<file path="config.mk">
export PLATFORM = ihp-sg13g2
export DESIGN_NAME = uart_tx_hold_queue
export DESIGN_NICKNAME = d
export VERILOG_FILES = /design/src/rtl/uart_tx_hold_queue.sv
export SDC_FILE = /design/constraint.sdc
export NUM_CORES = 1
export LEC_CHECK = 0
export ABC_AREA = 1
export BUFFER_PORTS_ARGS = -buffer_cell sg13g2_buf_2
export CORE_MARGIN = 20
export CORE_UTILIZATION = 42
export CTS_BUF_LIST = sg13g2_buf_16
export DETAILED_ROUTE_END_ITERATION = 12
export MAX_ROUTING_LAYER = Metal4
export PLACE_DENSITY = 0.72
export RECOVER_POWER = 50
export SKIP_LAST_GASP = 1
export SLEW_MARGIN = 10
export SYNTH_ARGS = -nofsm -noshare
export SYNTH_HDL_FRONTEND = slang
export SYNTH_SLANG_ARGS = --single-unit
</file>
<file path="constraint.sdc">
create_clock -name clk_i -period 2.05 [get_ports clk_i]
set_input_delay 0.3075 -clock clk_i [delete_from_list [all_inputs] [get_ports clk_i]]
set_output_delay 0.3075 -clock clk_i [all_outputs]
set_load 0.02 [all_outputs]
</file>
<file path="src/rtl/uart_tx_hold_queue.sv">
// rtl/uart_tx_hold_queue.sv - baud-gated holding queue between the UART TX FIFO and the TX shifter
//
// Purpose
//    Circular holding queue of DEPTH words. Words are accepted on any cycle
//    through a valid/ready handshake. The head word is released only on a
//    baud tick while the TX FSM enables transfer and the shifter is ready.
//    The queue tracks occupancy, can be flushed synchronously, and reports a
//    sticky underrun when a release is requested while the queue is empty.
//
// Optional feature
//    UART_HOLD_PARITY_EN : when defined, each entry stores WIDTH+1 bits. Bit
//    WIDTH holds the even parity of the data word, computed at push time.
//    out_data_o is then WIDTH+1 bits wide. When undefined, entries and
//    out_data_o are WIDTH bits and there is no parity logic.
//
// Parameters
//    WIDTH : data word width in bits (>= 1)
//    DEPTH : number of entries (>= 2), need not be a power of two
//
// Ports
//    clk_i       in   system clock, rising edge
//    rst_i       in   asynchronous active-high reset
//    baud_tick_i in   one-cycle strobe from the baud rate generator
//    enable_i    in   TX FSM permits release of the head word
//    clear_i     in   synchronous flush of all entries and of the underrun flag
//    in_valid_i  in   write request from the TX FIFO side
//    in_data_i   in   write data
//    in_ready_o  out  queue can accept a word this cycle
//    out_ready_i in   TX shifter can take the head word
//    out_valid_o out  head word present
//    out_data_o  out  head word, zero when empty
//    count_o     out  current occupancy, 0..DEPTH
//    underrun_o  out  sticky: release requested while empty

module uart_tx_hold_queue #(
   parameter int WIDTH = 12,
   parameter int DEPTH = 4,
`ifdef UART_HOLD_PARITY_EN
   localparam int DW = WIDTH + 1,
`else
   localparam int DW = WIDTH,
`endif
   localparam int CW = $clog2(DEPTH + 1)
) (
   input  logic             clk_i,
   input  logic             rst_i,
   input  logic             baud_tick_i,
   input  logic             enable_i,
   input  logic             clear_i,
   input  logic             in_valid_i,
   input  logic [WIDTH-1:0] in_data_i,
   output logic             in_ready_o,
   input  logic             out_ready_i,
   output logic             out_valid_o,
   output logic [DW-1:0]    out_data_o,
   output logic [CW-1:0]    count_o,
   output logic             underrun_o
);

   localparam int PW = $clog2(DEPTH);
   localparam logic [PW-1:0] LAST_PTR = PW'(DEPTH - 1);
   localparam logic [CW-1:0] FULL_CNT = CW'(DEPTH);

   // Storage has no reset: its contents are meaningless until written, and
   // out_data_o is forced to zero whenever the queue is empty.
   logic [DW-1:0] r_mem [DEPTH];

   logic [PW-1:0] r_wr_ptr;
   logic [PW-1:0] r_rd_ptr;
   logic [CW-1:0] r_count;
   logic          r_underrun;

   logic          w_empty;
   logic          w_full;
   logic          w_pop_req;
   logic          w_push;
   logic          w_pop;
   logic [PW-1:0] w_wr_ptr_nxt;
   logic [PW-1:0] w_rd_ptr_nxt;
   logic [DW-1:0] w_wr_word;

   // ------------------------------------------------------------------
   // Status and handshake
   // ------------------------------------------------------------------
   assign w_empty = (r_count == '0);
   assign w_full  = (r_count == FULL_CNT);

   // in_ready_o depends on registered occupancy only, so a pop in the same
   // cycle never opens the door for a push into a full queue.
   assign in_ready_o  = ~w_full;
   assign out_valid_o = ~w_empty;
   assign count_o     = r_count;
   assign underrun_o  = r_underrun;

   // A release request exists whenever the tick, the FSM and the shifter
   // agree; it only becomes a real pop if there is a head word to give.
   assign w_pop_req = baud_tick_i & enable_i & out_ready_i;
   assign w_push    = in_valid_i & ~w_full;
   assign w_pop     = w_pop_req & ~w_empty;

   // Explicit wrap so non-power-of-two depths work without masking.
   assign w_wr_ptr_nxt = (r_wr_ptr == LAST_PTR) ? '0 : r_wr_ptr + PW'(1);
   assign w_rd_ptr_nxt = (r_rd_ptr == LAST_PTR) ? '0 : r_rd_ptr + PW'(1);

`ifdef UART_HOLD_PARITY_EN
   // Even parity bit sits above the data so the shifter can send it last.
   assign w_wr_word = {^in_data_i, in_data_i};
`else
   assign w_wr_word = in_data_i;
`endif

   assign out_data_o = w_empty ? '0 : r_mem[r_rd_ptr];

   // ------------------------------------------------------------------
   // Storage write port
   // ------------------------------------------------------------------
   // A flush in the same cycle drops the incoming word, so it is not stored.
   always_ff @(posedge clk_i) begin
      if (w_push && !clear_i) begin
         r_mem[r_wr_ptr] <= w_wr_word;
      end
   end

   // ------------------------------------------------------------------
   // Pointers and occupancy
   // ------------------------------------------------------------------
   always_ff @(posedge clk_i or posedge rst_i) begin
      if (rst_i) begin
         r_wr_ptr <= '0;
         r_rd_ptr <= '0;
         r_count  <= '0;
      end else if (clear_i) begin
         r_wr_ptr <= '0;
         r_rd_ptr <= '0;
         r_count  <= '0;
      end else begin
         if (w_push) begin
            r_wr_ptr <= w_wr_ptr_nxt;
         end
         if (w_pop) begin
            r_rd_ptr <= w_rd_ptr_nxt;
         end
         // Push and pop together leave the occupancy unchanged.
         case ({w_push, w_pop})
            2'b10:   r_count <= r_count + CW'(1);
            2'b01:   r_count <= r_count - CW'(1);
            default: r_count <= r_count;
         endcase
      end
   end

   // ------------------------------------------------------------------
   // Sticky underrun flag
   // ------------------------------------------------------------------
   always_ff @(posedge clk_i or posedge rst_i) begin
      if (rst_i) begin
         r_underrun <= 1'b0;
      end else if (clear_i) begin
         r_underrun <= 1'b0;
      end else if (w_pop_req && w_empty) begin
         r_underrun <= 1'b1;
      end
   end

endmodule

</file>
==> summary.txt, run 1 <==
Cells and area
  • Non-Filler Instances: 424
  • Share of layout cells above drive strength 1: 10.1%
  • Fin nets: 445
  • Post-route cell area: 6050 um2
  • Area Growth Syn to Fin: 17.6%
  • Ant diodes: 0
  • Post-Route Utilization: 51.7%

Setup path
  • Arrival @ worst endpoint: 1250 ps
  • Slowest stage cell, crit path: nor3_1
  • Worst path bufs/invs: 2
  • Worst flop-to-flop path startpoint: count_o[0]
  • RR Endpoint: r_mem[1][9]
  • CP max stage delay: 440 ps
  • Setup crit start: count_o[2]
  • CP Launch Type: flip-flop
  • CP Class: reg2out
  • Worst-path cell chain: nor3_1, buf_1, a21oi_1, buf_2
  • Cell family with most CP delay: simple AND/OR/NAND/NOR gates
  • R2r worst-path depth: 5
  • CP Capture Type: primary output
  • R2r setup slk: 630 ps
  • Largest fanout on the critical path: 7
  • CP Data Required Time: 1740 ps

Global routing
  • Remaining Overflow, GRT: 0
  • First-pass GRT wire length: 14000 um
  • Largest net degree at the start of global routing: 9
  • GRT Overall Usage: 7.51%
  • Initial antenna violation count: 0
  • Number of global-route vias before repair: 2434

Pwr
  • Leak pwr: 383 nW
  • Power, Total: 3.40 mW
  • Peak VDD IR: 7390 uV
  • PwrDens: 563 nW/um2

STA
  • Worst Max-Slew Pin Slew: 519 ps
  • Final Cycle Share: 76.2%
  • Final max-slew violation count: 0
  • Pins over their fanout limit: 0
  • Hold Fails Final Rpt: 0
  • Slew Limit Headroom: 79.3%
  • RSZ-0062 raised after global routing: no
  • Fmax: 640 MHz
  • Worst Setup Slack, final: 488 ps
  • # setup viols final: 0
  • Minimum clock period: 1560 ps
  • Worst Skew: 1.53 ps
  • Min Hold Slack: 285 ps
  • TNS Setup: 0 ps

Detailed routing
  • Per-cell routed wire length: 20.4 um
  • DRT antenna net count: 0
  • Via density: 5.37
  • First-pass DRT Iterations: 4
  • Final WL: 8630 um
  • Routed wl Metal4: 31 um
  • Metal3 Routed Length: 3900 um
  • DR top layer: Metal4
  • DRC violations left: 0
  • Vias: 2275
  • Metal2 Wirelength: 4710 um
  • Initial DRC count: 49

Clocking
  • Post-CTS Setup Bufs: 0
  • # hold bufs at CTS: 0
  • Clock-pin transition on the worst setup and hold timing paths: 20 ps
  • Sink Count: 56
  • Clock root buffer: buf_16
  • H-tree lvl count: 3
  • CTS Buf Count: 9
  • Skew-Pair Late Insertion Delay: 160 ps
  • CTS tree: done
  • CTS resizes: 0
  • Clk buf depth: 2

Min path
  • Hold path depth: 2
  • WHS Endpoint: underrun_o
  • Worst Hold Launch: underrun_o
  • Hold/Removal Path Class: reg2reg

Synthesis
  • Post-Synthesis Cells: 328
  • Synth area leaders: dfrbpq_1 53%, o21ai_1 11%, nand2_1 8.6%
  • Sequential share of the synthesized area: 53.4%
  • YS warnings: 1
  • Largest area contributor in the netlist: dfrbpq_1
  • Mean post-synth cell area: 15.7 um2
  • Top FF cell, synth: dfrbpq_1
  • Synth cell types: 21
  • Post-synth top cells: 61 x nand2_1, 60 x o21ai_1, 56 x dfrbpq_1
  • Synthesized area: 5140 um2
  • Share of the synthesized area in the top cell type: 53.4%
  • Most frequent cell after synthesis: nand2_1
  • Yosys reg bits: 56

Status
  • Status: finished clean

Placement
  • Setup WS pre-CTS: 704 ps
  • Inst Count DP: 415
  • Post-DP HPWL: 6740 um
  • PortBufs: 36
  • Routability cong.: 0.603
  • Placed Area: 5670 um2

Floorplanning
  • Die area: 22700 um2
  • Tapcells inserted: 0
  • Area of the core: 11700 um2
  • Die width: 151 um
  • Die Y: 151 um
  • Cell Rows: 28
  • Ports: 37
  • Initial Util: 44.0%

Run
  • Maxcap violations: 0
[tightest hold or removal path: cells and delay by family (launching register included)]
kind,cells,cell delay [ps]
compound gates,1,50
flops,1,170
simple gates,1,30
[power by group]
part	switching (mW)	internal, mW	total [mW]
sequential	0.104	1.91	2.02
clock	0.298	0.638	0.936
combinational	0.249	0.201	0.450
total	0.650	2.75	3.40
[worst max-delay path by stage]
stage,endpoint,slack (ps),depth (start not counted)
2_1_floorplan,out_data_o[1],1000,6
3_3_place_gp,r_mem[1][9],750,6
3_5_place_dp,r_mem[1][9],700,6
4_1_cts,out_data_o[9],540,6
5_1_grt,out_data_o[1],350,4
6_report,out_data_o[1],490,4
[cells by family (layout without fill, tap and decap cells)]
kind of cell | after synthesis | in the layout | share of synthesized area [%]
flip-flops | 56 | 56 | 53.4
multiplexers | 1 | 1 | 0.353
AO/OA/AOI/OAI | 87 | 87 | 15.5
buffers and inverters | 51 | 100 | 9.32
other | 1 | 48 | 0.141
AND/OR/NAND/NOR | 132 | 132 | 21.4
[state kept, by name (all words and copies together) (netlist names)]
signal      cells
r_mem          48
r_rd_ptr        2
count_o         3
r_wr_ptr        2
underrun_o      1
[cell type report]
cell class                 count  area (um2)
multi-input combinational    220        1890
inverter                      31         169
fill                         685        5640
timing repair buffer          60         490
clock buffer                   9         408
tie                           48         348
sequential                    56        2740
[cell usage in the layout, fill, tap and decap left out]
cell / count
tiehi: 48
dfrbpq_1: 56
nand3_1: 20
buf_16: 9
nand3b_1: 2
mux2_1: 1
nor3_1: 4
inv_1: 31
nand2_1: 62
nor2_2: 1
o21ai_1: 60
nand2_2: 3
nand2b_1: 27
buf_2: 30
nor2b_1: 2
buf_1: 30
a21oi_1: 27
nor2_1: 11
[metal layers]
layer / global-route usage [%] / vias up
Metal1: - / 1255
Metal3: 9.20 / 10
Metal2: 12.8 / 1010
Metal4: 0 / 0
Metal5: - / -
Power figures use the tool's default switching activity.
==> inputs of run 2 (changes only) <==
--- a/config.mk
+++ b/config.mk
@@ -5,14 +5,14 @@
 export SDC_FILE = /design/constraint.sdc
 export NUM_CORES = 1
 export LEC_CHECK = 0
-export ABC_AREA = 1
+export ABC_AREA = 0
 export BUFFER_PORTS_ARGS = -buffer_cell sg13g2_buf_2
 export CORE_MARGIN = 20
 export CORE_UTILIZATION = 42
 export CTS_BUF_LIST = sg13g2_buf_16
 export DETAILED_ROUTE_END_ITERATION = 12
 export MAX_ROUTING_LAYER = Metal4
-export PLACE_DENSITY = 0.72
+export PLACE_DENSITY = 0.75
 export RECOVER_POWER = 50
 export SKIP_LAST_GASP = 1
 export SLEW_MARGIN = 10
==> constraint.sdc (replaced) <==
create_clock -name clk_i -period 1.3 [get_ports clk_i]
set_input_delay 0.195 -clock clk_i [delete_from_list [all_inputs] [get_ports clk_i]]
set_output_delay 0.195 -clock clk_i [all_outputs]
set_load 0.02 [all_outputs]
==> run 2 against run 1 <==
Against the previous run: die area shrank 4.2%; clock skew is essentially flat; synthesized cell count shrank 43%; sequential share of layout area grew 1.1 points; global-route usage shrank 0.33 points; core utilization grew 2.3 points.
==> summary.txt, run 2 <==
Cells and area
  • Area Growth Syn to Fin: 21.8%
  • Max reg flops: 48
  • Most frequent cells in the layout: 56 x dfrbpq_1, 48 x tiehi, 45 x mux2_1
  • Fin nets: 311
  • Non-Filler Instances: 290
  • Commonest non-fill, non-tap cell in the layout: dfrbpq_1
  • Reg with most FFs: r_mem
  • Share of layout cells above drive strength 1: 17.9%
  • Ant diodes: 0
  • Fillers: 584

Setup path
  • Worst-path cell chain: buf_1, mux4_1, and2_1, buf_2
  • Worst flop-to-flop path startpoint: count_o[0]
  • Setup crit start: r_rd_ptr[0]
  • Worst path bufs/invs: 2
  • CP Launch Type: flip-flop
  • Slowest stage cell, crit path: mux4_1
  • Arrival @ worst endpoint: 1020 ps
  • CP Capture Type: primary output
  • CP Data Required Time: 1110 ps
  • CP Class: reg2out
  • CP max stage delay: 290 ps
  • Largest fanout on the critical path: 5
  • Cell family with most CP delay: buffers and inverters

Placement
  • PortBufs: 36
  • Routability cong.: 0.608
  • Setup WS pre-CTS: 96.1 ps
  • Inst Count DP: 281
  • Post-DP HPWL: 6160 um

Synthesis
  • Synthesized area: 4850 um2
  • Post-synth top cells: 56 x dfrbpq_1, 45 x mux2_1, 15 x and2_1
  • Synth area leaders: dfrbpq_1 57%, mux2_1 17%, mux4_1 9.4%
  • Largest area contributor in the netlist: dfrbpq_1
  • YS warnings: 1
  • Top FF cell, synth: dfrbpq_1
  • Mean post-synth cell area: 25.8 um2
  • Share of the synthesized area in the top cell type: 56.6%
  • Most frequent cell after synthesis: dfrbpq_1
  • Yosys reg bits: 56
  • Post-Synthesis Cells: 188
  • Sequential share of the synthesized area: 56.6%
  • Synth cell types: 28

Floorplanning
  • Ports: 37
  • Die width: 147 um
  • Cell Rows: 27
  • Area of the core: 10900 um2
  • Tapcells inserted: 0
  • Die Y: 147 um
  • Initial Util: 44.4%
  • Die area: 21700 um2

Pwr
  • Peak VDD IR: 10300 uV
  • Power, Total: 5.06 mW
  • PwrDens: 858 nW/um2
  • Leak pwr: 351 nW

STA
  • Hold Fails Final Rpt: 0
  • Worst Max-Slew Pin Slew: 237 ps
  • Min Hold Slack: 249 ps
  • TNS Setup: 0 ps
  • Slew Limit Headroom: 90.6%
  • Final max-slew violation count: 0
  • Minimum clock period: 1210 ps
  • RSZ-0062 raised after global routing: no
  • Worst Setup Slack, final: 88.8 ps
  • # setup viols final: 0
  • Final Cycle Share: 93.2%
  • Worst Skew: 1.24 ps
  • Pins over their fanout limit: 0
  • Fmax: 826 MHz

Clocking
  • Clk buf depth: 2
  • H-tree lvl count: 3
  • CTS Buf Count: 9
  • Clock-pin transition on the worst setup and hold timing paths: 20 ps
  • # hold bufs at CTS: 0
  • Clock root buffer: buf_16
  • Skew-Pair Late Insertion Delay: 160 ps
  • Post-CTS Setup Bufs: 0
  • CTS tree: done
  • Sink Count: 56

Detailed routing
  • First-pass DRT Iterations: 4
  • Initial DRC count: 73
  • DRC violations left: 0
  • Via density: 5.66
  • DRT antenna net count: 0
  • Final WL: 7870 um
  • Vias: 1640
  • Per-cell routed wire length: 27.1 um

Global routing
  • Remaining Overflow, GRT: 0
  • Number of global-route vias before repair: 1852
  • First-pass GRT wire length: 12200 um
  • Largest net degree at the start of global routing: 9
  • GRT Overall Usage: 7.17%
  • Initial antenna violation count: 0

Status
  • Status: finished clean

Min path
  • Hold/Removal Path Class: in2reg
  • Worst Hold Launch: in_data_i[9]

Run
  • Maxcap violations: 0
run 2: timing repair:
action | in CTS | in global routing
endpoints found under the setup margin | 0 | 12
hold endpoints to repair | 0 | 0
resized for setup | 0 | 2
run 2: report_power, final:
part,internal (mW),switching [mW]
sequential,2.91,0.143
combinational,0.355,0.192
clock,1.01,0.461
run 2: worst register-to-register path: stages, from the launching register on:
cell and delay [ps]:
dfrbpq_1 180, nand2b_1 90, o21ai_1 130, nor4_1 170
buf_1 260, mux2_1 220
run 2: logic make-up (layout without fill, tap and decap cells):
kind of cell    Yosys count  after routing  synth area share, %
flops                    56             56                 56.6
compound gates            8              8                 1.50
buf+inv                  16             71                 3.97
simple gates             45             45                 9.69
xor+xnor                  2              2                0.599
other cells               1             48                0.150
mux                      60             60                 27.5
run 2: worst paths after layout:
check                                      end  slack (ps)  depth (start not counted)
min in group asynchronous           count_o[1]         440                          2
worst min-delay path               r_mem[0][9]         250                          2
worst min register to register      underrun_o         300                          2
worst max register to register     r_mem[2][2]         140                          5
max in group asynchronous          r_rd_ptr[0]         840                          2
worst max-delay path            out_data_o[11]          90                          4
run 2: area by class of cell:
cell class	instances	area (um2)	share of cell area, %
flip-flops and latches	56	2740	46.5
multi-input cells	115	1880	31.8
repair buffers	56	495	8.39
clock buffers	9	408	6.91
tie cells	48	348	5.90
inverters	6	32.7	0.553
run 2: per-layer routing:
layer	wire, um	up-vias	track usage (%)
Metal1	-	902	-
Metal4	172	0	0.193
Metal5	0	-	-
Metal2	4220	714	12.8
Metal3	3480	24	8.22
run 2: stage by stage:
stage / cell area, um2 / util, %
6_report: 5910 / 54.1
5_1_grt: 5910 / 54.1
4_1_cts: 5940 / 54.4
3_5_place_dp: 5530 / 50.6
3_3_place_gp: 5530 / 50.6
2_1_floorplan: 5190 / -
==> inputs of run 3 (changes only) <==
--- a/config.mk
+++ b/config.mk
@@ -7,13 +7,14 @@
 export LEC_CHECK = 0
 export ABC_AREA = 0
 export BUFFER_PORTS_ARGS = -buffer_cell sg13g2_buf_2
+export CAP_MARGIN = 20
 export CORE_MARGIN = 20
 export CORE_UTILIZATION = 42
 export CTS_BUF_LIST = sg13g2_buf_16
 export DETAILED_ROUTE_END_ITERATION = 12
 export MAX_ROUTING_LAYER = Metal4
 export PLACE_DENSITY = 0.75
-export RECOVER_POWER = 50
+export SETUP_SLACK_MARGIN = 0.02
 export SKIP_LAST_GASP = 1
 export SLEW_MARGIN = 10
 export SYNTH_ARGS = -nofsm -noshare
==> run 3 against run 2 <==
Against the previous run: flip-flop and latch count stayed put; critical path depth unchanged; highest routed layer unchanged; register-to-register slack got worse by 40 ps; critical endpoint unchanged; global-route usage unchanged; non-clock buffer count did not move; worst hold slack hardly changed; via count shrank 0.24%; count of clock-buffer cells in the layout unchanged; first-iteration DRC count increased by 4.1%; wire length about the same; total power about the same; core utilization grew 0.37 points.
==> summary.txt, run 3 (same netlist as run 2, synthesis figures left out) <==
Detailed routing
  • Initial DRC count: 76
  • Metal2 Wirelength: 4200 um
  • Metal3 Routed Length: 3480 um
  • Per-cell routed wire length: 27.1 um
  • DRC violations left: 0
  • Vias: 1636
  • Final WL: 7870 um
  • Routed wl Metal4: 182 um
  • Via density: 5.64
  • DRT antenna net count: 0
  • First-pass DRT Iterations: 4

Placement
  • PortBufs: 36
  • Routability cong.: 0.608
  • Post-DP HPWL: 6160 um

Min path
  • Hold path depth: 2
  • Hold/Removal Path Class: in2reg
  • Worst Hold Launch: in_data_i[9]
  • WHS Endpoint: r_mem[0][9]

Setup path
  • Worst flop-to-flop path startpoint: count_o[0]
  • R2r setup slk: 100 ps
  • CP Capture Type: primary output
  • CP Data Required Time: 1110 ps
  • CP Class: reg2out
  • CP Launch Type: flip-flop
  • Largest fanout on the critical path: 5
  • Arrival @ worst endpoint: 1020 ps
  • R2r worst-path depth: 5
  • RR Endpoint: r_mem[1][5]

STA
  • Worst Skew: 1.35 ps
  • Pins over their fanout limit: 0
  • Final max-slew violation count: 0
  • RSZ-0062 raised after global routing: yes
  • Worst Max-Slew Pin Slew: 290 ps
  • Hold Fails Final Rpt: 0
  • Minimum clock period: 1210 ps
  • Final Cycle Share: 93.1%
  • TNS Setup: 0 ps
  • Slew Limit Headroom: 88.4%
  • Fmax: 826 MHz
  • # setup viols final: 0

Cells and area
  • Area Growth Syn to Fin: 22.6%
  • Fin nets: 311
  • Most frequent cells in the layout: 56 x dfrbpq_1, 48 x tiehi, 45 x mux2_1
  • Max reg flops: 48
  • Ant diodes: 0
  • Reg with most FFs: r_mem
  • Share of layout cells above drive strength 1: 21.4%
  • Commonest non-fill, non-tap cell in the layout: dfrbpq_1
  • Fillers: 581

Pwr
  • Peak VDD IR: 10300 uV
  • Switching share of power: 15.7%
  • Sequential power share: 60.2%
  • Clock power frac: 28.9%
  • PwrDens: 852 nW/um2
  • Logic gate share of total power: 10.9%
  • Switching power: 798 uW
  • Power, Total: 5.07 mW
  • Leak pwr: 349 nW
  • Total internal power: 4.27 mW

Floorplanning
  • Ports: 37
  • Initial Util: 44.4%
  • Die width: 147 um
  • Cell Rows: 27
  • Die area: 21700 um2
  • Area of the core: 10900 um2
  • Die Y: 147 um
  • Tapcells inserted: 0

Global routing
  • First-pass GRT wire length: 12200 um
  • Largest net degree at the start of global routing: 9
  • Remaining Overflow, GRT: 0
  • Initial antenna violation count: 0
  • Number of global-route vias before repair: 1852
  • GRT Overall Usage: 7.17%

Clocking
  • Clock root buffer: buf_16
  • CTS tree: done
  • Skew-Pair Late Insertion Delay: 160 ps
  • H-tree lvl count: 3
  • Clk buf depth: 2
  • CTS Buf Count: 9
  • Clock-pin transition on the worst setup and hold timing paths: 20 ps
  • Sink Count: 56
  • # hold bufs at CTS: 0

Status
  • Status: finished clean

Run
  • Maxcap violations: 0
-- run 3: area by class of cell --
cell class,instances,area (um2),share of cell area [%]
multi-input combinational,115,1910,32.0
sequential,56,2740,46.1
clock buffer,9,408,6.87
tie,48,348,5.86
inverter,6,32.7,0.549
timing repair buffer,56,508,8.54
-- run 3: per-stage QoR --
step           hold WS (ps)  std cells  utilization, %  cell area [um2]  worst slack (ps)
5_1_grt                 239        290            54.4             5950              19.5
6_report                249        290            54.4             5950              89.9
4_1_cts                 235        290            54.4             5940              31.9
2_1_floorplan           299        235               -             5190              80.3
3_5_place_dp            292        281            50.6             5530              96.1
3_3_place_gp            275        281            50.6             5530               174
-- run 3: timing repair --
action | CTS | global route
setup buffers | 0 | 0
endpoints found under the setup margin | 0 | 12
resized for setup | 0 | 3
-- run 3: routing by layer --
layer	up-vias	part of all wire (%)	GRT usage, %
Metal2	706	53	12.8
Metal3	25	44	8.22
Metal4	0	2.3	0.193
Metal5	-	0	-
Metal1	905	-	-
-- run 3: how the worst max path moves through the flow --
stage                      startpoint             end  slack [ps]  cells past startpoint
after floorplan            count_o[0]    r_mem[1][10]          80                      6
after global placement     count_o[0]     r_mem[1][5]         170                      5
after detailed placement   count_o[0]     r_mem[1][5]         100                      5
after CTS                  count_o[2]  out_data_o[11]          30                      6
after global routing       count_o[2]  out_data_o[10]          20                      6
final                     r_rd_ptr[0]  out_data_o[11]          90                      4
-- run 3: critical path, cell delays in order (launching register included) --
cell and delay, ps:
dfrbpq_1 180, buf_1 200, mux4_1 290, and2_1 90
buf_2 90
-- run 3: power by group through the flow --
| stage | Combinational, mW | Sequential [mW] | Clock, mW |
|---|---|---|---|
| floorplan | 0.431 | 3.02 | 0 |
| global placement | 0.536 | 3.06 | 0 |
| detailed placement | 0.550 | 3.08 | 0 |
| CTS | 0.555 | 3.06 | 1.49 |
| global route | 0.597 | 3.08 | 1.54 |
| finish | 0.551 | 3.05 | 1.47 |
